Note: the PDK is modified. The flow below ran on ASAP7 with modified .lib files, in which the cells' delays, pin capacitances and power were randomly rescaled. The results are therefore not those of the original ASAP7. The other PDK files (.lef, .gds, wire RC) are unchanged.

--- src/rtl/y_capture.sv ---
// rtl/y_capture.sv - captures one selected video line per frame as 8-bit luma into the waveform RAM
module y_capture #(
    parameter int WIDTH  = 256,
    parameter int HEIGHT = 256
) (
    input  logic        clk,
    input  logic        rst,
    input  logic        video_valid,
    output logic        video_ready,
    input  logic [23:0] video_data,
    input  logic        frame_sync,
    input  logic [35:0] in_control_data,
    input  logic        in_control_valid,
    input  logic [15:0] line_sel,
    input  logic        freeze,
    output logic [7:0]  ram_wrdata,
    output logic [7:0]  ram_addr,
    output logic        ram_wr,
    output logic        capture_done
);

    typedef enum logic [1:0] {
        ARMED   = 2'd0,
        CAPTURE = 2'd1,
        HOLD    = 2'd2
    } state_t;

    localparam logic [15:0] DEF_W = 16'(WIDTH);
    localparam logic [15:0] DEF_H = 16'(HEIGHT);

    // Registered state
    logic        ready_q, ready_d;
    logic        ready_arm_q, ready_arm_d;
    logic        sof_q, sof_d;
    logic [15:0] x_cnt_q, x_cnt_d;
    logic [15:0] y_cnt_q, y_cnt_d;
    logic [15:0] shadow_w_q, shadow_w_d;
    logic [15:0] shadow_h_q, shadow_h_d;
    logic [15:0] width_act_q, width_act_d;
    logic [15:0] height_act_q, height_act_d;
    logic [15:0] line_act_q, line_act_d;
    logic        freeze_act_q, freeze_act_d;
    state_t      state_q, state_d;
    logic        s1_wr_q, s1_wr_d;
    logic [7:0]  s1_addr_q, s1_addr_d;
    logic [23:0] s1_rgb_q, s1_rgb_d;
    logic        s1_done_q, s1_done_d;
    logic        ram_wr_q, ram_wr_d;
    logic [7:0]  ram_addr_q, ram_addr_d;
    logic [7:0]  ram_wrdata_q, ram_wrdata_d;
    logic        done_q, done_d;

    // Per-pixel combinational helpers
    logic        accept;
    logic        frame_start;
    logic [15:0] w_eff, h_eff, line_eff, last_x;
    logic        freeze_eff;
    state_t      cur_state;
    logic        pix_wr, pix_done;
    logic [15:0] luma_sum;
    logic        unused_ctrl_bits;

    // The interlace field of the control word has no meaning for capture
    assign unused_ctrl_bits = ^in_control_data[3:0];

    assign accept      = video_valid & ready_q;
    assign frame_start = accept & sof_q;

    // On the frame-start pixel the freshly sampled geometry and selection apply immediately
    always_comb begin
        w_eff      = frame_start ? shadow_w_q : width_act_q;
        h_eff      = frame_start ? shadow_h_q : height_act_q;
        line_eff   = frame_start ? line_sel   : line_act_q;
        freeze_eff = frame_start ? freeze     : freeze_act_q;
        last_x     = (w_eff > 16'd256) ? 16'd255 : (w_eff - 16'd1);
        cur_state  = frame_start ? ARMED : state_q;
    end

    // Capture FSM: decides whether the accepted pixel is written and whether it ends the line
    always_comb begin
        state_d  = state_q;
        pix_wr   = 1'b0;
        pix_done = 1'b0;
        if (accept) begin
            state_d = cur_state;
            case (cur_state)
                ARMED: begin
                    if ((y_cnt_q == line_eff) && !freeze_eff) begin
                        pix_wr = (x_cnt_q < 16'd256);
                        if (x_cnt_q == last_x) begin
                            pix_done = 1'b1;
                            state_d  = HOLD;
                        end else begin
                            state_d = CAPTURE;
                        end
                    end
                end
                CAPTURE: begin
                    pix_wr = (x_cnt_q < 16'd256);
                    if (x_cnt_q == last_x) begin
                        pix_done = 1'b1;
                        state_d  = HOLD;
                    end
                end
                default: begin
                    state_d = HOLD;
                end
            endcase
        end
    end

    // Raster counters, frame tracking, control shadow and per-frame sampled settings
    always_comb begin
        ready_arm_d  = 1'b1;
        ready_d      = ready_arm_q;
        sof_d        = sof_q;
        x_cnt_d      = x_cnt_q;
        y_cnt_d      = y_cnt_q;
        shadow_w_d   = shadow_w_q;
        shadow_h_d   = shadow_h_q;
        width_act_d  = width_act_q;
        height_act_d = height_act_q;
        line_act_d   = line_act_q;
        freeze_act_d = freeze_act_q;

        if (frame_start) begin
            width_act_d  = shadow_w_q;
            height_act_d = shadow_h_q;
            line_act_d   = line_sel;
            freeze_act_d = freeze;
        end

        // A word arriving with the frame-start pixel only reaches the shadow
        if (in_control_valid) begin
            shadow_w_d = (in_control_data[35:20] == 16'd0) ? DEF_W : in_control_data[35:20];
            shadow_h_d = (in_control_data[19:4]  == 16'd0) ? DEF_H : in_control_data[19:4];
        end

        if (accept) begin
            sof_d = frame_sync;
            if (frame_sync) begin
                x_cnt_d = 16'd0;
                y_cnt_d = 16'd0;
            end else if (x_cnt_q == (w_eff - 16'd1)) begin
                x_cnt_d = 16'd0;
                y_cnt_d = (y_cnt_q == (h_eff - 16'd1)) ? 16'd0 : (y_cnt_q + 16'd1);
            end else begin
                x_cnt_d = x_cnt_q + 16'd1;
            end
        end
    end

    // Two-stage write pipeline: stage 1 holds the raw pixel, stage 2 drives the RAM port
    always_comb begin
        s1_wr_d   = pix_wr;
        s1_done_d = pix_done;
        s1_addr_d = x_cnt_q[7:0];
        s1_rgb_d  = video_data;

        luma_sum = 16'd77  * {8'd0, s1_rgb_q[23:16]}
                 + 16'd150 * {8'd0, s1_rgb_q[15:8]}
                 + 16'd29  * {8'd0, s1_rgb_q[7:0]};

        ram_wr_d     = s1_wr_q;
        done_d       = s1_done_q;
        ram_addr_d   = ram_addr_q;
        ram_wrdata_d = ram_wrdata_q;
        if (s1_wr_q) begin
            ram_addr_d   = s1_addr_q;
            ram_wrdata_d = luma_sum[15:8];
        end
    end

    // State register; reset also flushes any pixels still in the write pipeline
    always_ff @(posedge clk) begin
        if (rst) begin
            ready_q      <= 1'b0;
            ready_arm_q  <= 1'b0;
            sof_q        <= 1'b1;
            x_cnt_q      <= 16'd0;
            y_cnt_q      <= 16'd0;
            shadow_w_q   <= DEF_W;
            shadow_h_q   <= DEF_H;
            width_act_q  <= DEF_W;
            height_act_q <= DEF_H;
            line_act_q   <= 16'd0;
            freeze_act_q <= 1'b0;
            state_q      <= ARMED;
            s1_wr_q      <= 1'b0;
            s1_addr_q    <= 8'd0;
            s1_rgb_q     <= 24'd0;
            s1_done_q    <= 1'b0;
            ram_wr_q     <= 1'b0;
            ram_addr_q   <= 8'd0;
            ram_wrdata_q <= 8'd0;
            done_q       <= 1'b0;
        end else begin
            ready_q      <= ready_d;
            ready_arm_q  <= ready_arm_d;
            sof_q        <= sof_d;
            x_cnt_q      <= x_cnt_d;
            y_cnt_q      <= y_cnt_d;
            shadow_w_q   <= shadow_w_d;
            shadow_h_q   <= shadow_h_d;
            width_act_q  <= width_act_d;
            height_act_q <= height_act_d;
            line_act_q   <= line_act_d;
            freeze_act_q <= freeze_act_d;
            state_q      <= state_d;
            s1_wr_q      <= s1_wr_d;
            s1_addr_q    <= s1_addr_d;
            s1_rgb_q     <= s1_rgb_d;
            s1_done_q    <= s1_done_d;
            ram_wr_q     <= ram_wr_d;
            ram_addr_q   <= ram_addr_d;
            ram_wrdata_q <= ram_wrdata_d;
            done_q       <= done_d;
        end
    end

    assign video_ready  = ready_q;
    assign ram_wr       = ram_wr_q;
    assign ram_addr     = ram_addr_q;
    assign ram_wrdata   = ram_wrdata_q;
    assign capture_done = done_q;

endmodule

--- config.mk ---
export PLATFORM = asap7
export DESIGN_NAME = y_capture
export DESIGN_NICKNAME = d
export VERILOG_FILES = /design/src/rtl/y_capture.sv
export SDC_FILE = /design/constraint.sdc
export NUM_CORES = 1
export LEC_CHECK = 0
export CAP_MARGIN = 20
export CORE_ASPECT_RATIO = 0.75
export CORE_MARGIN = 1.5
export CORE_UTILIZATION = 60
export CORNER = WC
export CTS_CLUSTER_SIZE = 24
export DETAILED_ROUTE_END_ITERATION = 8
export DONT_BUFFER_PORTS = 1
export PLACE_DENSITY = 0.76
export REMOVE_ABC_BUFFERS = 1
export SYNTH_ARGS = -nofsm -noshare
export SYNTH_HDL_FRONTEND = slang
export SYNTH_SLANG_ARGS = --single-unit
export WC_NLDM_LIB_FILES = /design/modified/asap7sc7p5t_AO_RVT_SS_nldm_211120.lib /design/modified/asap7sc7p5t_INVBUF_RVT_SS_nldm_220122.lib /design/modified/asap7sc7p5t_OA_RVT_SS_nldm_211120.lib /design/modified/asap7sc7p5t_SIMPLE_RVT_SS_nldm_211120.lib /design/modified/asap7sc7p5t_SEQ_RVT_SS_nldm_220123.lib
--- constraint.sdc ---
# times in ps, capacitances in fF
create_clock -name clk -period 2200 [get_ports clk]
set_input_delay 220 -clock clk [delete_from_list [all_inputs] [get_ports clk]]
set_output_delay 220 -clock clk [all_outputs]
set_load 0.5 [all_outputs]
--- asap7_excerpts/config.mk ---
# From asap7/config.mk (excerpt)
# A value set with ?= is a default, which the design's own settings replace.
export DONT_USE_CELLS          = *x1p*_ASAP7* *xp*_ASAP7*
export DONT_USE_CELLS          += SDF* ICG*
export IO_PLACER_H             ?= M4
export IO_PLACER_V             ?= M5
export MIN_ROUTING_LAYER       ?= M2
export MIN_CLK_ROUTING_LAYER   ?= M4
export MAX_ROUTING_LAYER       ?= M7
--- asap7_excerpts/tech.lef ---
# From asap7/lef/asap7_tech_1x_201209.lef (excerpt)
LAYER M2
  TYPE ROUTING ;
  DIRECTION HORIZONTAL ;
  WIDTH 0.018 ;
  PITCH 0.045 0.036 ;
END M2
LAYER M3
  TYPE ROUTING ;
  DIRECTION VERTICAL ;
  PITCH 0.036 ;
  WIDTH 0.018 ;
END M3
LAYER M4
  TYPE ROUTING ;
  DIRECTION HORIZONTAL ;
  PITCH 0.048 ;
  WIDTH 0.024 ;
END M4
LAYER M5
  TYPE ROUTING ;
  DIRECTION VERTICAL ;
  PITCH 0.048 ;
  WIDTH 0.024 ;
END M5
LAYER M6
  TYPE ROUTING ;
  DIRECTION HORIZONTAL ;
  PITCH 0.064 ;
  WIDTH 0.032 ;
END M6
LAYER M7
  TYPE ROUTING ;
  DIRECTION VERTICAL ;
  PITCH 0.064 ;
  WIDTH 0.032 ;
  TYPE ROUTING ;
  DIRECTION VERTICAL ;
END M7
# From asap7/lef/asap7sc7p5t_28_R_1x_220121a.lef (excerpt)
SITE asap7sc7p5t
  CLASS CORE ;
  SIZE 0.054 BY 0.270 ;
END asap7sc7p5t
--- asap7_excerpts/setRC.tcl ---
# From asap7/setRC.tcl (excerpt)
# Resistance in kohm and capacitance in fF, per um of wire. Final timing uses extracted values instead.
set_layer_rc -layer M2 -resistance 4.62311E-02 -capacitance 1.84542E-01
set_layer_rc -layer M3 -resistance 3.63251E-02 -capacitance 1.53955E-01
set_layer_rc -layer M4 -resistance 2.03083E-02 -capacitance 1.89434E-01
set_layer_rc -layer M5 -resistance 1.93005E-02 -capacitance 1.71593E-01
set_layer_rc -layer M6 -resistance 1.18619E-02 -capacitance 1.76146E-01
set_layer_rc -layer M7 -resistance 1.25311E-02 -capacitance 1.47030E-01
set_wire_rc -signal -resistance 3.23151E-02 -capacitance 1.73323E-01
set_wire_rc -clock -resistance 5.13971E-02 -capacitance 1.44549E-01
--- asap7_excerpts/modified/cells.lib ---
/* modified .lib (not the original values) */
/* An excerpt, not the whole library; the values are the modified ones that the flow read. Cells:
   for some kinds of gate, the type with the most instances after synthesis of run 1. Some cells of
   the worst setup path after layout of run 1 are included. Delay tables are given for some arcs of
   that path, cut to the rows and columns near its slews and loads. Of an arc's conditions, only
   those that set its delay on the path are kept. The other tables are samples, cut to their first
   index points. All files have the units and conditions of the first. Other cells, attributes and
   tables are omitted. */
/* /design/modified/asap7sc7p5t_AO_RVT_SS_nldm_211120.lib (modified) */
library (asap7sc7p5t_AO_RVT_SS_nldm_211120) {
  delay_model : table_lookup;
  capacitive_load_unit (1,ff);
  leakage_power_unit : "1pW";
  time_unit : "1ps";
  voltage_unit : "1V";
  nom_voltage : 0.63;
  lu_table_template (delay_template_7x7_x1) {
    variable_1 : input_net_transition;
    variable_2 : total_output_net_capacitance;
  }
  cell (AO21x1_ASAP7_75t_R) {
    area : 0.08748;
    leakage_power () {
      value : 1483.88;
    }
    pin (Y) {
      direction : output;
      function : "(A1 * A2) + (B)";
      max_capacitance : 46.08;
      timing () {
        related_pin : "B";
        timing_sense : positive_unate;
        timing_type : combinational;
        when : "(!A1 * A2)";
        cell_rise (delay_template_7x7_x1) {
          index_1 ("10, 20, 40");
          index_2 ("1.44, 2.88");
          values ( \
            "35.1242, 47.6632", \
            "39.8026, 52.3875", \
            "47.441, 60.0402" \
          );
        }
      }
    }
    pin (A1) {
      direction : input;
      capacitance : 0.612262;
    }
    pin (A2) {
      direction : input;
      capacitance : 0.62862;
    }
    pin (B) {
      direction : input;
      capacitance : 0.629678;
    }
  }
}
/* /design/modified/asap7sc7p5t_INVBUF_RVT_SS_nldm_220122.lib (modified) */
library (asap7sc7p5t_INVBUF_RVT_SS_nldm_211120) {
  lu_table_template (delay_template_7x7_x1) {
    variable_1 : input_net_transition;
    variable_2 : total_output_net_capacitance;
  }
  cell (BUFx2_ASAP7_75t_R) {
    area : 0.0729;
    leakage_power () {
      value : 1433.28;
    }
    pin (Y) {
      direction : output;
      function : "A";
      max_capacitance : 92.16;
      timing () {
        related_pin : "A";
        timing_sense : positive_unate;
        timing_type : combinational;
        cell_rise (delay_template_7x7_x1) {
          index_1 ("20, 40, 80");
          index_2 ("2.88, 5.76, 11.52, 23.04");
          values ( \
            "45.0181, 57.3951, 81.3184, 128.68", \
            "53.7548, 66.1432, 89.9592, 137.332", \
            "66.9907, 79.5415, 103.525, 150.743" \
          );
        }
      }
    }
    pin (A) {
      direction : input;
      capacitance : 0.52676;
    }
  }
  cell (INVx1_ASAP7_75t_R) {
    area : 0.04374;
    leakage_power () {
      value : 615.227;
    }
    pin (Y) {
      direction : output;
      function : "!A";
      max_capacitance : 46.08;
      timing () {
        related_pin : "A";
        timing_sense : negative_unate;
        timing_type : combinational;
        cell_rise (delay_template_7x7_x1) {
          index_1 ("40, 80, 160");
          index_2 ("0.72, 1.44, 2.88");
          values ( \
            "22.9912, 30.5819, 42.0726", \
            "30.4721, 41.0417, 56.9134", \
            "39.9116, 54.5615, 76.7386" \
          );
        }
      }
    }
    pin (A) {
      direction : input;
      capacitance : 0.567191;
    }
  }
}
/* /design/modified/asap7sc7p5t_OA_RVT_SS_nldm_211120.lib (modified) */
library (asap7sc7p5t_OA_RVT_SS_nldm_211120) {
  lu_table_template (delay_template_7x7_x1) {
    variable_1 : input_net_transition;
    variable_2 : total_output_net_capacitance;
  }
  cell (OA211x2_ASAP7_75t_R) {
    area : 0.11664;
    leakage_power () {
      value : 1593.75;
    }
    pin (Y) {
      direction : output;
      function : "(A1 * B * C) + (A2 * B * C)";
      max_capacitance : 92.16;
      timing () {
        related_pin : "A2";
        timing_sense : positive_unate;
        timing_type : combinational;
        cell_rise (delay_template_7x7_x1) {
          index_1 ("20, 40, 80");
          index_2 ("1.44, 2.88");
          values ( \
            "48.603, 56.1784", \
            "55.953, 63.5082", \
            "68.2549, 75.9727" \
          );
        }
      }
    }
    pin (A1) {
      direction : input;
      capacitance : 0.543022;
    }
    pin (A2) {
      direction : input;
      capacitance : 0.577684;
    }
    pin (B) {
      direction : input;
      capacitance : 0.43793;
    }
    pin (C) {
      direction : input;
      capacitance : 0.450187;
    }
  }
}
/* /design/modified/asap7sc7p5t_SIMPLE_RVT_SS_nldm_211120.lib (modified) */
library (asap7sc7p5t_SIMPLE_RVT_SS_nldm_211120) {
  lu_table_template (delay_template_7x7_x1) {
    variable_1 : input_net_transition;
    variable_2 : total_output_net_capacitance;
  }
  power_lut_template (power_template_7x7_x1) {
    variable_1 : input_transition_time;
    variable_2 : total_output_net_capacitance;
  }
  cell (AND2x2_ASAP7_75t_R) {
    area : 0.08748;
    leakage_power () {
      value : 1490.58;
    }
    pin (Y) {
      direction : output;
      function : "(A * B)";
      max_capacitance : 92.16;
      timing () {
        related_pin : "A";
        timing_sense : positive_unate;
        timing_type : combinational;
        cell_rise (delay_template_7x7_x1) {
          index_1 ("5, 10");
          index_2 ("1.44, 2.88, 5.76");
          values ( \
            "49.5803, 59.5217, 77.0315", \
            "52.0788, 62.0153, 79.5373" \
          );
        }
      }
    }
    pin (A) {
      direction : input;
      capacitance : 0.443021;
    }
    pin (B) {
      direction : input;
      capacitance : 0.485484;
    }
  }
  cell (FAx1_ASAP7_75t_R) {
    area : 0.20412;
    leakage_power () {
      value : 2184.29;
    }
    pin (CON) {
      direction : output;
      function : "(!A * !B) + (!A * !CI) + (!B * !CI)";
      max_capacitance : 46.08;
      internal_power () {
        related_pin : "CI";
        when : "(!A * B)";
        rise_power (power_template_7x7_x1) {
          index_1 ("5, 10");
          index_2 ("0.72, 1.44");
          values ( \
            "0.162391, 0.162969", \
            "0.161401, 0.1624" \
          );
        }
      }
    }
    pin (SN) {
      direction : output;
      function : "(A * B * !CI) + (A * !B * CI) + (!A * B * CI) + (!A * !B * !CI)";
      max_capacitance : 46.08;
      timing () {
        related_pin : "CON";
        timing_sense : negative_unate;
        timing_type : combinational_rise;
        when : "(!A * !B * CI)";
        cell_rise (delay_template_7x7_x1) {
          index_1 ("80, 160, 320");
          index_2 ("0.72, 1.44, 2.88, 5.76");
          values ( \
            "43.3832, 55.9134, 75.8488, 108.973", \
            "56.0149, 73.0891, 100.262, 141.271", \
            "72.3426, 95.1178, 131.81, 187.306" \
          );
        }
      }
    }
    pin (A) {
      direction : input;
      capacitance : 1.58053;
    }
    pin (B) {
      direction : input;
      capacitance : 1.72938;
    }
    pin (CI) {
      direction : input;
      capacitance : 1.31233;
    }
  }
  cell (NAND2x1_ASAP7_75t_R) {
    area : 0.08748;
    leakage_power () {
      value : 744.527;
    }
    pin (Y) {
      direction : output;
      function : "(!A) + (!B)";
      max_capacitance : 46.08;
      timing () {
        related_pin : "A";
        timing_sense : negative_unate;
        timing_type : combinational;
        cell_rise (delay_template_7x7_x1) {
          index_1 ("5, 10, 20");
          index_2 ("0.72, 1.44");
          values ( \
            "15.2472, 20.0818", \
            "16.9219, 21.7981", \
            "20.5254, 25.372" \
          );
        }
      }
    }
    pin (A) {
      direction : input;
      capacitance : 1.01739;
    }
    pin (B) {
      direction : input;
      capacitance : 1.01689;
    }
  }
  cell (NOR2x1_ASAP7_75t_R) {
    area : 0.08748;
    leakage_power () {
      value : 1623.04;
    }
    pin (Y) {
      direction : output;
      function : "(!A * !B)";
      max_capacitance : 46.08;
      timing () {
        related_pin : "A";
        timing_sense : negative_unate;
        timing_type : combinational;
        cell_rise (delay_template_7x7_x1) {
          index_1 ("5, 10");
          index_2 ("0.72, 1.44");
          values ( \
            "17.4309, 23.2435", \
            "19.471, 25.3267" \
          );
        }
      }
    }
    pin (A) {
      direction : input;
      capacitance : 1.08124;
    }
    pin (B) {
      direction : input;
      capacitance : 1.099;
    }
  }
  cell (OR2x2_ASAP7_75t_R) {
    area : 0.08748;
    leakage_power () {
      value : 1368.65;
    }
    pin (Y) {
      direction : output;
      function : "(A) + (B)";
      max_capacitance : 92.16;
    }
    pin (A) {
      direction : input;
      capacitance : 0.525068;
    }
    pin (B) {
      direction : input;
      capacitance : 0.540371;
    }
  }
  cell (OR4x1_ASAP7_75t_R) {
    area : 0.10206;
    pin (Y) {
      direction : output;
      function : "(A) + (B) + (C) + (D)";
      max_capacitance : 46.08;
      timing () {
        related_pin : "A";
        timing_sense : positive_unate;
        timing_type : combinational;
        cell_fall (delay_template_7x7_x1) {
          index_1 ("40, 80, 160");
          index_2 ("1.44, 2.88");
          values ( \
            "67.3449, 78.0365", \
            "78.1339, 88.9962", \
            "93.2375, 104.447" \
          );
        }
      }
    }
    pin (A) {
      direction : input;
      capacitance : 0.614927;
    }
    pin (B) {
      direction : input;
      capacitance : 0.565967;
    }
    pin (C) {
      direction : input;
      capacitance : 0.561497;
    }
    pin (D) {
      direction : input;
      capacitance : 0.58269;
    }
  }
  cell (XNOR2x2_ASAP7_75t_R) {
    area : 0.16038;
    leakage_power () {
      value : 2394.37;
    }
    pin (Y) {
      direction : output;
      function : "(A * B) + (!A * !B)";
      max_capacitance : 92.16;
      timing () {
        related_pin : "A";
        timing_sense : negative_unate;
        timing_type : combinational;
        when : "!B";
        cell_rise (delay_template_7x7_x1) {
          index_1 ("20, 40, 80");
          index_2 ("1.44, 2.88, 5.76");
          values ( \
            "80.5183, 89.4412, 105.832", \
            "88.2541, 97.172, 113.587", \
            "99.4459, 108.259, 124.77" \
          );
        }
      }
      internal_power () {
        related_pin : "B";
        when : "!A";
        rise_power (power_template_7x7_x1) {
          index_1 ("5, 10, 20");
          index_2 ("1.44, 2.88, 5.76");
          values ( \
            "0.493405, 0.500444, 0.507259", \
            "0.48889, 0.495781, 0.502622", \
            "0.484436, 0.491368, 0.498242" \
          );
        }
      }
    }
    pin (A) {
      direction : input;
      capacitance : 0.80295;
    }
    pin (B) {
      direction : input;
      capacitance : 0.764324;
    }
  }
}
/* /design/modified/asap7sc7p5t_SEQ_RVT_SS_nldm_220123.lib (modified) */
library (asap7sc7p5t_SEQ_RVT_SS_nldm_220123) {
  lu_table_template (delay_template_7x7) {
    variable_1 : input_net_transition;
    variable_2 : total_output_net_capacitance;
  }
  power_lut_template (passive_power_template_7x1) {
    variable_1 : input_transition_time;
  }
  cell (DFFHQNx1_ASAP7_75t_R) {
    area : 0.2916;
    leakage_power () {
      value : 2801.93;
    }
    pin (QN) {
      direction : output;
      function : "IQN";
      max_capacitance : 46.08;
      timing () {
        related_pin : "CLK";
        timing_sense : non_unate;
        timing_type : rising_edge;
        cell_rise (delay_template_7x7) {
          index_1 ("10, 20, 40");
          index_2 ("0.72, 1.44");
          values ( \
            "98.2737, 108.888", \
            "103.389, 113.996", \
            "112.84, 123.446" \
          );
        }
      }
    }
    pin (CLK) {
      direction : input;
      capacitance : 0.473436;
      internal_power () {
        when : "(!D * !QN)";
        fall_power (passive_power_template_7x1) {
          index_1 ("5, 10");
          values ( \
            "0.537049, 0.534547" \
          );
        }
      }
    }
    pin (D) {
      direction : input;
      capacitance : 0.55621;
    }
    ff (IQN,IQNN) {
      clocked_on : "CLK";
      next_state : "!D";
    }
  }
}
(results with the modified .lib)
## Word level (Yosys, flattened, before mapping)

Index checks and enable logic that the tools add are counted.

| cells by class | value |
|---|---|
| reductions and logical operators | 8 |
| div/mod/pow operators | 0 |
| multiplexer cells | 23 |
| bitwise operators | 3 |
| $mul | 3 |
| $add $sub $neg | 6 |
| shift-type cells | 0 |
| eq/ne operators | 5 |
| order comparisons | 2 |

Operator list:

| operator | number |
|---|---|
| 2-to-1 mux 16 bit | 11 |
| == test 16 bit | 4 |
| adder 16 x 1 -> 16 bit, second input constant | 2 |
| zero test 16 bit | 2 |
| subtractor 16 x 1 -> 16 bit, second input constant | 2 |
| multiplier 7 x 8 -> 15 bit, first input constant | 2 |
| adder 15 x 16 -> 16 bit | 1 |
| adder 16 x 13 -> 16 bit | 1 |
| > comparator 16 x 9 -> 1 bit, second input constant | 1 |
| < comparator 16 x 9 -> 1 bit, second input constant | 1 |
| multiplier 5 x 8 -> 13 bit, first input constant | 1 |
| 2-to-1 mux 2 bit | 4 |
| 2-to-1 mux 1 bit | 5 |
| one-hot mux 1 bit (2 select lines) | 2 |
| one-hot mux 2 bit (2 select lines) | 1 |
| AND 1 bit | 2 |
| == test 2 x 1 -> 1 bit, second input constant | 1 |
| zero test 2 bit | 1 |
| AND reduction 2 bit | 1 |
| nonzero test 2 bit | 1 |
| OR reduction 2 bit | 1 |
| logical AND 1 bit | 1 |
| zero test 1 bit | 1 |
| inverter 1 bit | 1 |

| storage, ports and cells | value |
|---|---|
| memory bits (writable) | 0 |
| memories kept | 0 |
| bits in read-only memories | 0 |
| flip-flop bits (word level) | 170 |
| latch bits | 0 |

## Logic depth before layout (Yosys ltp)

Gate-level depths: netlist of run 1.

| logic depth | value |
|---|---|
| depth after elaboration | 9 |
| gate-level depth with buffers | 26 |
| depth with buffers taken out | 25 |

## Least setup slack after synthesis of run 1

OpenSTA, ideal clock, no wires.

| timing | value |
|---|---|
| path type | register -> register |
| start | reg s1_rgb_q[11] |
| end | reg ram_wrdata_q[6] (netlist: ram_wrdata[6]) |
| path slack | 264.1 ps |
| stages on the path, launching flop included | 26 |
| library setup time | 41.7 ps |
| path buffers | 1 |
| data required time | 2158.3 ps |
| arrival | 1894.2 ps |
| cells stage by stage | DFFHQNx1 -> BUFx2 -> XNOR2x2 -> XNOR2x2 -> XNOR2x2 -> FAx1 -> INVx1 -> FAx1 -> INVx1 -> FAx1 -> XOR2x2 -> XNOR2x2 -> FAx1 -> FAx1 -> INVx1 -> FAx1 -> INVx1 -> FAx1 -> OA211x2 -> AO21x1 -> OA222x2 -> OA31x2 -> AOI211x1 -> OR4x1 -> XNOR2x2 -> OA211x2 |

| on the way | value |
|---|---|
| longest elaborated chain between the ends | 3 |

Ends and longest elaborated chain:

| element | line | source |
|---|---|---|
| start: declaration | 46 | `logic [23:0] s1_rgb_q, s1_rgb_d;` |
| start signal: assignment | 212 | `s1_rgb_q <= s1_rgb_d;` |
| multiplier 7 x 8 -> 15 bit | 161 | `+ 16'd150 * {8'd0, s1_rgb_q[15:8]}` |
| adder 15 x 16 -> 16 bit | 161 |  |
| adder 16 x 13 -> 16 bit | 162 | `+ 16'd29 * {8'd0, s1_rgb_q[7:0]};` |
| end signal: assignment | 216 | `ram_wrdata_q <= ram_wrdata_d;` |
| end: declaration | 50 | `logic [7:0] ram_wrdata_q, ram_wrdata_d;` |

No other way between the ends.
A chain may end at the register's enable or synchronous reset.

## Worst setup path in the final report of run 1

Ends and elaborated chain as after synthesis.

## Use of the excerpt's cells after synthesis of run 1

Instances and area:

| cell | number | total area (um2) |
|---|---|---|
| DFFHQNx1 | 170 | 49.572 |
| INVx1 | 137 | 5.992 |
| NAND2x1 | 100 | 8.748 |
| XNOR2x2 | 83 | 13.312 |
| NOR2x1 | 69 | 6.036 |
| AND2x2 | 62 | 5.424 |
| BUFx2 | 57 | 4.155 |
| OA211x2 | 56 | 6.532 |
| AO21x1 | 54 | 4.724 |
| FAx1 | 52 | 10.614 |
| OR2x2 | 37 | 3.237 |
| OR4x1 | 26 | 2.654 |
| other types (40) | 331 | 41.378 |
| total | 1234 | 162.377 |

## Cell delays on the worst setup path of the routed design of run 1

Loads are pin plus wire capacitance. Wire resistance can move a delay away from a plain table lookup.

| launch | value |
|---|---|
| path type | register -> register |
| clock arrival at the launching flip-flop | 170.8 ps |

Arcs:

| cell | arc | edges | input wire delay (ps) | slew at the input (ps) | output load (fF) | arc delay (ps) |
|---|---|---|---|---|---|---|
| DFFHQNx1 | CLK to QN | rise to rise | 0.0 | 33.9 | 1.34 | 119.1 |
| BUFx2 | A to Y | rise to rise | 0.0 | 51.5 | 10.28 | 87.2 |
| FAx1 | B to CON | rise to fall | 3.0 | 106.4 | 1.39 | 70.0 |
| FAx1 | CON to SN | fall to rise | 0.0 | 90.1 | 1.57 | 60.0 |
| XNOR2x2 | A to Y | rise to fall | 0.2 | 138.1 | 1.36 | 136.0 |
| FAx1 | CI to SN | fall to fall | 0.1 | 34.6 | 1.71 | 113.3 |
| INVx1 | A to Y | fall to rise | 0.1 | 106.6 | 1.76 | 49.5 |
| FAx1 | B to CON | rise to fall | 0.1 | 61.2 | 0.91 | 49.9 |
| XOR2x2 | A to Y | fall to rise | 0.1 | 53.2 | 0.86 | 100.6 |
| XNOR2x2 | B to Y | rise to fall | 0.1 | 31.1 | 1.44 | 100.2 |
| FAx1 | CI to CON | fall to rise | 0.2 | 33.6 | 1.83 | 60.9 |
| FAx1 | CON to SN | rise to fall | 0.0 | 116.7 | 1.35 | 54.6 |
| [4 not listed] | -- | -- | -- | -- | -- | -- |
| INVx1 | A to Y | fall to rise | 0.0 | 62.3 | 1.47 | 36.6 |
| FAx1 | CI to CON | rise to fall | 0.1 | 43.3 | 3.32 | 66.9 |
| FAx1 | CON to SN | fall to rise | 0.0 | 101.4 | 0.66 | 45.6 |
| BUFx2 | A to Y | rise to rise | 0.1 | 73.6 | 3.75 | 68.5 |
| OA211x2 | A2 to Y | rise to rise | 0.3 | 44.4 | 0.73 | 53.6 |
| AO21x1 | B to Y | rise to rise | 0.1 | 25.5 | 1.87 | 45.5 |
| OA222x2 | B2 to Y | rise to rise | 0.4 | 48.0 | 2.53 | 76.3 |
| OA31x2 | A1 to Y | rise to rise | 0.4 | 42.0 | 4.51 | 74.7 |
| AOI211x1 | B to Y | rise to fall | 0.5 | 51.0 | 0.73 | 33.4 |
| OR4x1 | A to Y | fall to fall | 0.1 | 107.0 | 1.86 | 86.4 |
| XNOR2x2 | A to Y | fall to rise | 0.1 | 38.7 | 0.63 | 82.7 |
| OA211x2 | A2 to Y | rise to rise | 0.0 | 24.0 | 0.60 | 45.7 |

| end of the path | value |
|---|---|
| arrival | 2112.0 ps |
| data required time | 2338.4 ps |
| path slack | 226.4 ps |

(results with the modified .lib)
==> results of run 1 <==
cells in the mapped netlist (5+ instances only):
cell	count	share of area [%]
OAI21x1	15	1.1
AO22x1	5	0.40
OR2x2	37	2.0
AO21x1	54	2.9
OR3x1	37	2.0
DFFHQNx1	170	31
AND4x1	28	1.8
NAND2x1	100	5.4
OA222x2	6	0.65
XOR2x2	39	3.9
BUFx3	6	0.32
XNOR2x2	83	8.2
AND3x1	37	2.0
MAJx2	13	1.1
AND5x1	7	0.50
NOR2x1	69	3.7
OA211x2	56	4.0
OA21x2	36	2.3
OA31x2	11	1.5
OR5x1	9	0.65
INVx1	137	3.7
BUFx2	57	2.6
AO31x2	9	1.3
AOI21x1	28	2.0
BUFx6f	7	0.63
OR4x1	26	1.6
AND2x2	62	3.3
FAx1	52	6.5
metrics by stage:
step / setup WS (ps) / cell area (um^2) / instances
floorplan: 245.6 / 156.2 / 1161
global placement: 262.8 / 160.3 / 1278
detailed placement: 238.3 / 160.3 / 1278
CTS: 222.6 / 167.1 / 1309
global route: 140.2 / 167.1 / 1309
finish: 226.4 / 167.1 / 1309
area by class of cell:
class	instances	share of cell area [%]
Clock buffer	23	3.202
Clock inverter	8	0.8551
Tap cell	104	1.815
Multi-Input combinational cell	851	60.09
Sequential cell	170	29.69
Timing Repair Buffer	13	0.5846
Inverter	140	3.761
cell families (layout without fill, tap and decap cells):
logic type	count (synthesis)	after routing	share of synthesized area, %
adders and majority gates	65	65	7.587
AOI/OAI and AO/OA	240	240	17.99
DFF	170	170	30.53
buffers and inverters	213	184	7.641
and+or+nand+nor	422	422	23.98
xor gates and xnor gates	124	124	12.27
sequential cells by signal (all words and copies together), names as in the netlist:
name and flops:
y_cnt_q 16, ram_wrdata 8, done_d 1, s1_rgb_q 24, ram_addr 8, height_act_q 16
x_cnt_q 16, ram_wr 1, ram_wr_d 1, video_ready 1, sof_q 1, width_act_q 16
s1_addr_q 8, shadow_h_q 16, shadow_w_q 16, freeze_act_q 1, line_act_q 16, ready_arm_q 1
capture_done 1, state_q 2
critical path, stage by stage (launching register included):
cell	delay (ps)
DFFHQNx1	119
BUFx2	87
FAx1	130
XNOR2x2	136
FAx1	113
INVx1	49
FAx1	50
XOR2x2	101
XNOR2x2	100
FAx1	115
FAx1	97
INVx1	39
FAx1	82
INVx1	37
FAx1	112
BUFx2	69
OA211x2	54
AO21x1	46
OA222x2	76
OA31x2	75
AOI211x1	33
OR4x1	86
XNOR2x2	83
OA211x2	46
power breakdown:
| part | switching [uW] | internal, uW | leakage [uW] | total [uW] |
|---|---|---|---|---|
| combinational | 53.5 | 78.3 | 1.04 | 133 |
| sequential | 2.45 | 88.8 | 0.408 | 91.7 |
| clock | 29.9 | 55.2 | 0.0975 | 85.2 |
how the worst max path moves through the flow:
stage | startpoint | to | slack [ps] | cells past startpoint
6_report | s1_rgb_q[11]$_SDFF_PP0_ | ram_wrdata[6]$_SDFFE_PP0P_ | 226 | 23
5_1_grt | s1_rgb_q[8]$_SDFF_PP0_ | ram_wrdata[6]$_SDFFE_PP0P_ | 140 | 22
4_1_cts | s1_rgb_q[8]$_SDFF_PP0_ | ram_wrdata[6]$_SDFFE_PP0P_ | 223 | 22
3_5_place_dp | s1_rgb_q[8]$_SDFF_PP0_ | ram_wrdata[6]$_SDFFE_PP0P_ | 238 | 22
3_3_place_gp | s1_rgb_q[11]$_SDFF_PP0_ | ram_wrdata[6]$_SDFFE_PP0P_ | 263 | 23
2_1_floorplan | s1_rgb_q[11]$_SDFF_PP0_ | ram_wrdata[6]$_SDFFE_PP0P_ | 246 | 24
routing by layer:
metal | vias to the layer above | share of wire, % | wire length (um) | track usage (%)
M1 | 3933 | - | - | -
M2 | 5595 | 45 | 1274 | 25.44
M3 | 571 | 41 | 1150 | 15.05
M4 | 79 | 12 | 331 | 3.196
M5 | 2 | 2.8 | 78 | 1.818
M6 | 0 | 0 | 0 | 0
M7 | - | 0 | 0 | 0
==> results.cfg, run 1 <==
[routing]
drt-initial-drc-count = 326
firstDrtPassIters = 4
drc = 0
wirelength_mm = 2.836
ant_nets = 0
avgRoutedWirePerCell_um = 2.167
dr_total_vias = 10180
viasPerCell = 7.777

[sta]
fin_skew_ps = 12.95
fin_crit_ps = 1974
rsz0062_at_grt = false
slew_headroom_pct = 10.61
tns_ps = 0
fin_crit_sh_pct = 89.71
fmax_mhz = 506.7
finalMaxSlewViolations = 0
holdWs_ps = 41.13
finalHoldViolations = 0
finalSetupViolCount = 0
worst_slew_pin_slew_ps = 286.0

[critical_path]
r2r_slack_ps = 226
start_kind = flip-flop
arrival_ps = 2112
cp-end-kind = flip-flop
worstReg2RegStart = s1_rgb_q[11]$_SDFF_PP0_
timing.rr.end = ram_wrdata[6]$_SDFFE_PP0P_
required_ps = 2338
cp_max_fo = 10
crit_type = reg -> reg
r2r.worst_path.cells = 23

[clock_tree]
hold_buffers = 0
insertion_delay_ps = 174
cts_resized = 0
cts-root-buf = BUFx4
cts_tree = done
htreeDepth = 4
clk_path_buf_depth = 2
cts.sinks = 170
cts.clk_slew.worst_paths_ps = 34
cts_buffers = 17
cts_setup_buffers = 0

[synthesis]
synth.distinct_cells = 52
ys.warnings.count = 1
syn_avg_cell_area_um2 = 0.1316
ys_ff_latch = 170
syn-instance-count = 1234
synth_area_um2 = 162.4
ys_seq_area_share_pct = 30.53
synthArstFlopShare_pct = 0
synth_flop_cell = DFFHQNx1

[layout]
fillers = 1359
area_growth_pct = 2.901
final_cell_mix = DFFHQNx1 (167), INVx1 (134), NAND2x1 (100)
multi_input_area_um2 = 100.4
layout-drive-gt1-share_pct = 34.69
antenna_cells = 0
final_nets = 1327
fin_util_pct = 62.79
final_common_cell = DFFHQNx1
seqCellArea_um2 = 49.62

[die]
rows = 52
die_y_um = 17.25
die_area_um2 = 379.3
start_util_pct = 61.02
core_um2 = 266.1
die_w_um = 22.00
ios = 101

[grt]
grt_usage_pct = 9.218
grt_start_max_net_pins = 63
grt_overflow_total = 0
grt_pass1_wl_mm = 4.588
grt_pass1_vias = 9148

[job]
drv_cap = 0

[min_path]
hp-start = rst
min_to = width_act_q[9]$_SDFF_PP0_
hold_path_class = in -> reg
hold_depth = 1

[placed_design]
port_buffers = 0
hpwl_mm = 2.157
gp_congestion = 0.5666

[power]
p_leak_uw = 1.545
p_per_area_nw_per_um2 = 1854
peakVddDrop_mv = 1.075
totalPowerFinal_uw = 309.8

[status]
status = complete, no violations
No activity file was read; power rests on OpenSTA's default activity.
==> inputs of run 2 (changes only) <==
- ABC_AREA: unset -> 1
(results with the modified .lib)
==> run 2 against run 1 <==
Sequential cell count stayed put. Clock skew grew 1.2 ps. Clock power down 4.5%. Die area is 9.5% higher. First-iteration DRC count is 30% lower. Area after synthesis increased by 11%. Critical path depth is 2 higher. Synthesized cell count grew 19%. Worst setup slack better by 110 ps. Final cell count is 19% higher. Critical path type unchanged. Largest power group unchanged.
==> results.cfg, run 2 <==
[die]
die_y_um = 18.03
start_util_pct = 60.88
rows = 55
ios = 101
core_um2 = 296.7
die_area_um2 = 415.2
die_w_um = 23.04

[placed_design]
placed_area_um2 = 178.9
gp_congestion = 0.5740
hpwl_mm = 2.422
port_buffers = 0

[synthesis]
synth_area_um2 = 180.6
syn-instance-count = 1467
ys_seq_area_share_pct = 27.44
ys.warnings.count = 1
synth_most_common_cell = INVx1
synth.top_cell.area_share_pct = 27.44
synth.distinct_cells = 42
synth_flop_cell = DFFHQNx1
ys_ff_latch = 170
synth_top_area_cell = DFFHQNx1
synthArstFlopShare_pct = 0
synth_area_leaders = DFFHQNx1 (27%), NAND2x1 (8.6%), NOR2x1 (6.0%)
synthTopCellsByCount = INVx1 (247), NAND2x1 (178), DFFHQNx1 (170)
syn_avg_cell_area_um2 = 0.1231

[layout]
area_growth_pct = 3.333
layout-drive-gt1-share_pct = 23.44
final_nets = 1563
fin_util_pct = 62.91
finalInstanceArea_um2 = 186.7
largest_register = s1_rgb_q
largest_register_ff_count = 24
final_cell_mix = INVx1 (244), NAND2x1 (178), DFFHQNx1 (170)
antenna_cells = 0
final_common_cell = INVx1

[critical_path]
required_ps = 2332
critPathSlowestCell = DFFHQNx1
cp_max_fo = 9
arrival_ps = 1994
cp-end-kind = flip-flop
r2r_slack_ps = 338
crit_type = reg -> reg
slowest_delay_ps = 200
r2r.worst_path.cells = 25
start_kind = flip-flop

[power]
clkPwrFrac_pct = 25.2
p_int_uw = 210.9
p_per_area_nw_per_um2 = 1730
peakVddDrop_mv = 1.151
swShare_pct = 34.17
p_leak_uw = 1.753
combinationalPowerShare_pct = 46.3
seq_power_share_pct = 28.5
switching_power_uw = 110.4

[grt]
grt_overflow_total = 0
grt_start_max_net_pins = 61
grt_usage_pct = 9.452
grt_pass1_wl_mm = 5.174
grt_pass1_vias = 10610

[clock_tree]
cts.clk_slew.worst_paths_ps = 38
clk_path_buf_depth = 2
cts_buffers = 17
cts_resized = 0
cts_setup_buffers = 0
cts_tree = done
hold_buffers = 0
cts-root-buf = BUFx4
htreeDepth = 4
cts.sinks = 170
insertion_delay_ps = 175

[routing]
dr_total_vias = 11131
ant_nets = 0
firstDrtPassIters = 3
drc = 0
viasPerCell = 7.172
drt-initial-drc-count = 229
avgRoutedWirePerCell_um = 2.032
wirelength_mm = 3.153

[job]
drv_cap = 0

[min_path]
hold_path_class = in -> reg
hold_depth = 1

[sta]
rsz0062_at_grt = false
fin_skew_ps = 14.13
slew_headroom_pct = 16.93
fin_crit_ps = 1862
finalMaxSlewViolations = 0
fin_crit_sh_pct = 84.65
finalHoldViolations = 0
tns_ps = 0
finalSetupViolCount = 0
fmax_mhz = 537.0
worst_slew_pin_slew_ps = 265.8

[status]
status = complete, no violations
## run 2: cell types whose count changed after synthesis, moves of 16 or more
| cell | delta |
|---|---|
| AND4x1 | -26 |
| AO21x1 | +24 |
| AOI21x1 | +16 |
| INVx1 | +110 |
| NAND2x1 | +78 |
| NAND3x1 | +57 |
| NOR2x1 | +55 |
| NOR2x2 | +16 |
| OA211x2 | -32 |
| OA21x2 | +30 |
| OAI21x1 | +46 |
| OR2x2 | -30 |
| XNOR2x2 | -64 |
| XOR2x2 | +25 |
## run 2: path summary, 6_finish.rpt
kind	end	startpoint
worst max-delay path	ram_wrdata[4]$_SDFFE_PP0P_	s1_rgb_q[11]$_SDFF_PP0_
worst min-delay path	height_act_q[13]$_SDFF_PP0_	rst
worst max register to register	ram_wrdata[4]$_SDFFE_PP0P_	s1_rgb_q[11]$_SDFF_PP0_
worst min register to register	ram_addr[6]$_SDFFE_PP0P_	s1_addr_q[6]$_SDFF_PP0_
## run 2: stage by stage
step                setup slack (ps)  cells  total power [uW]  hold slack, ps
floorplan                      472.0   1402             235.2           101.5
global placement               374.1   1520             243.8           102.7
detailed placement             331.0   1520             245.0           103.1
CTS                            313.7   1552             324.3           37.84
global route                   250.5   1552             333.2           23.60
finish                         337.7   1552             323.0           35.07
## run 2: cells by family after synthesis
logic type	Yosys count	share of synthesized area [%]
adders and majority gates	56	6.167
DFF	170	27.44
xor gates and xnor gates	84	7.466
buffers and inverters	320	9.420
and+or+nand+nor	549	32.50
AOI/OAI and AO/OA	288	17.00
## run 2: layout make-up
class / instances / area, um^2
Timing Repair Buffer: 8 / 0.7144
Inverter: 255 / 11.39
Tap cell: 110 / 3.208
Clock buffer: 22 / 4.505
Multi-Input combinational cell: 977 / 114.0
Fill cell: 1559 / 110.1
Clock inverter: 10 / 3.222
Sequential cell: 170 / 49.57
## run 2: worst max-delay path, delay by kind of cell (launching register included)
kind,cells,cell delay (ps)
flip-flops,1,200
XOR/XNOR,5,521
adder cells (fa/ha/maj),6,585
AND/OR/NAND/NOR,5,206
AO/OA/AOI/OAI,3,105
buffers and inverters,6,200
## run 2: routing by layer
metal  up-vias  track usage, %  part of all wire (%)  wire, um
M6           2               0                     0         0
M5           2           2.047                   2.8        88
M4          80           2.558                   8.4       264
M3         477           17.72                    45      1431
M2        6155           23.85                    43      1368
M7           -               0                     0         0
M1        4415               -                     -         -
## run 2: power groups by stage
stage,sequential (uW),clock [uW],combinational [uW]
after floorplan,95.2,0,140
after global placement,95.5,0,148
after detailed placement,95.6,0,149
after CTS,92.2,82.0,150
after global routing,92.3,84.4,157
final,92.2,81.4,149
==> inputs of run 3 (changes only) <==
- clock period: 2200 -> 1840 ps (I/O delays scaled with it)
(results with the modified .lib)
==> run 3 against run 2 <==
Clock-buffer cell count fell by 3. Register-to-register slack worse by 250 ps. Final cell count grew 1.5%. First-iteration DRC count fell by 7.4%. Critical endpoint unchanged. Largest power group unchanged.
==> results.cfg, run 3 (synthesized netlist as in run 2, its figures left out) <==
[status]
status = complete, no violations

[sta]
fin_crit_ps = 1751
timing.final.ws_setup_ps = 88.75
rsz0062_at_grt = false
fmax_mhz = 571.0
finalMaxSlewViolations = 0
finalSetupViolCount = 0
fin_crit_sh_pct = 95.18
fin_skew_ps = 14.07
slew_headroom_pct = 16.27
finalHoldViolations = 0
worst_slew_pin_slew_ps = 267.9
tns_ps = 0

[routing]
firstDrtPassIters = 4
drc = 0
drt-initial-drc-count = 212
ant_nets = 0
wirelength_mm = 3.224
routed-wl-m3_mm = 1.461
avgRoutedWirePerCell_um = 2.046
dr_total_vias = 11389
wl_m2_mm = 1.385
viasPerCell = 7.227
wl_m4_um = 285

[grt]
grt_overflow_total = 0
grt_pass1_wl_mm = 5.142
grt_start_max_net_pins = 68
grt_pass1_vias = 10455
grt_usage_pct = 9.487

[min_path]
hold_path_class = in -> reg
min_to = height_act_q[5]$_SDFF_PP0_
hold_depth = 1
hp-start = rst

[power]
peakVddDrop_mv = 1.527
p_leak_uw = 1.770
p_int_uw = 252.9
clkPwrFrac_pct = 23.9
p_per_area_nw_per_um2 = 2076
seq_power_share_pct = 28.1
totalPowerFinal_uw = 390.7
combinationalPowerShare_pct = 48.0
switching_power_uw = 136.0
swShare_pct = 34.81

[critical_path]
arrival_ps = 1888
r2r_slack_ps = 89
r2r.worst_path.cells = 27
cp_max_fo = 3
start_kind = flip-flop
required_ps = 1977
timing.rr.end = ram_wrdata[4]$_SDFFE_PP0P_
cp-end-kind = flip-flop
crit_type = reg -> reg
worstReg2RegStart = s1_rgb_q[11]$_SDFF_PP0_

[die]
die_area_um2 = 415.2
die_y_um = 18.03
die_w_um = 23.04
core_um2 = 296.7
ios = 101
rows = 55
start_util_pct = 60.88

[job]
drv_cap = 0

[placed_design]
dp_slack_ps = 60.40
gp_congestion = 0.5715
hpwl_mm = 2.454
port_buffers = 0
placed_cells = 1525

[layout]
final_cell_mix = INVx1 (244), NAND2x1 (178), DFFHQNx1 (168)
area_growth_pct = 4.173
final_nets = 1587
largest_register_ff_count = 24
antenna_cells = 0
layout-drive-gt1-share_pct = 24.83
final_common_cell = INVx1
fin_cells = 1576
fin_util_pct = 63.42
fillers = 1539
largest_register = s1_rgb_q

[clock_tree]
htreeDepth = 4
cts_buffers = 17
insertion_delay_ps = 178
clk_path_buf_depth = 2
cts.sinks = 170
cts-root-buf = BUFx4
cts_tree = done
cts.clk_slew.worst_paths_ps = 39
[run 3: changes by cell type in the layout (fill, tap and decap cells not counted), sizes merged]
cell	before	now
BUF	30	51
INV	256	259
[run 3: power groups by stage]
stage	combinational (uW)	sequential, uW	clock [uW]
after floorplan	167	114	0
after global placement	178	114	0
after detailed placement	179	114	0
after CTS	181	110	94.0
after global routing	196	110	97.2
final	188	110	93.2
[run 3: layout make-up]
class / count / area, um^2 / area share [%]
multi-input combinational: 977 / 114.0 / 60.61
sequential: 170 / 49.60 / 26.36
inverter: 255 / 11.39 / 6.051
clock buffer: 19 / 3.922 / 2.084
clock inverter: 13 / 3.528 / 1.875
tap: 110 / 3.208 / 1.705
timing repair buffer: 32 / 2.479 / 1.317
[run 3: layer usage]
metal	track usage (%)	vias up	share of wire, %
M7	0	-	0
M6	0	0	0
M5	2.066	0	2.8
M4	2.909	99	8.8
M3	17.55	518	45
M2	23.88	6307	43
M1	-	4465	-
[run 3: per-stage QoR]
step	hold WS (ps)	cell area, um^2
6_report	14.04	188.2
5_1_grt	1.229	188.2
4_1_cts	1.059	187.0
3_5_place_dp	103.0	179.3
3_3_place_gp	102.9	179.3
2_1_floorplan	101.5	174.9
[run 3: worst max-delay path by stage]
stage                                            end                    start  cells after the start  slack (ps)
after floorplan           ram_wrdata[4]$_SDFFE_PP0P_  s1_rgb_q[11]$_SDFF_PP0_                     26         112
after global placement    ram_wrdata[6]$_SDFFE_PP0P_   s1_rgb_q[9]$_SDFF_PP0_                     27          81
after detailed placement  ram_wrdata[6]$_SDFFE_PP0P_   s1_rgb_q[9]$_SDFF_PP0_                     28          60
after CTS                 ram_wrdata[6]$_SDFFE_PP0P_   s1_rgb_q[9]$_SDFF_PP0_                     28          42
after global routing      ram_wrdata[6]$_SDFFE_PP0P_  s1_rgb_q[11]$_SDFF_PP0_                     29          12
final                     ram_wrdata[4]$_SDFFE_PP0P_  s1_rgb_q[11]$_SDFF_PP0_                     27          89
[run 3: critical path: stages, from the launching register on]
cell and delay, ps:
DFFHQNx1 146, XOR2x2 119, XOR2x2 82, XOR2x2 91, INVx1 24, FAx1 43
INVx1 34, FAx1 42, INVx1 46, FAx1 51, XNOR2x2 120, FAx1 119
FAx1 102, INVx1 38, FAx1 83, INVx1 40, FAx1 105, BUFx3 61
NOR2x1 47, NOR2x1 36, OA21x2 43, NOR2x1 29, INVx1 25, OAI21x1 32
NAND2x1 29, NAND2x1 23, XOR2x2 75, AOI21x1 26
[run 3: repair_timing]
action,4_1_cts,5_1_grt
hold buffers,4,6
setup buffers,0,9
endpoints found under the hold margin,10,6
gates resized for setup,0,2
endpoints found under the setup margin,0,5
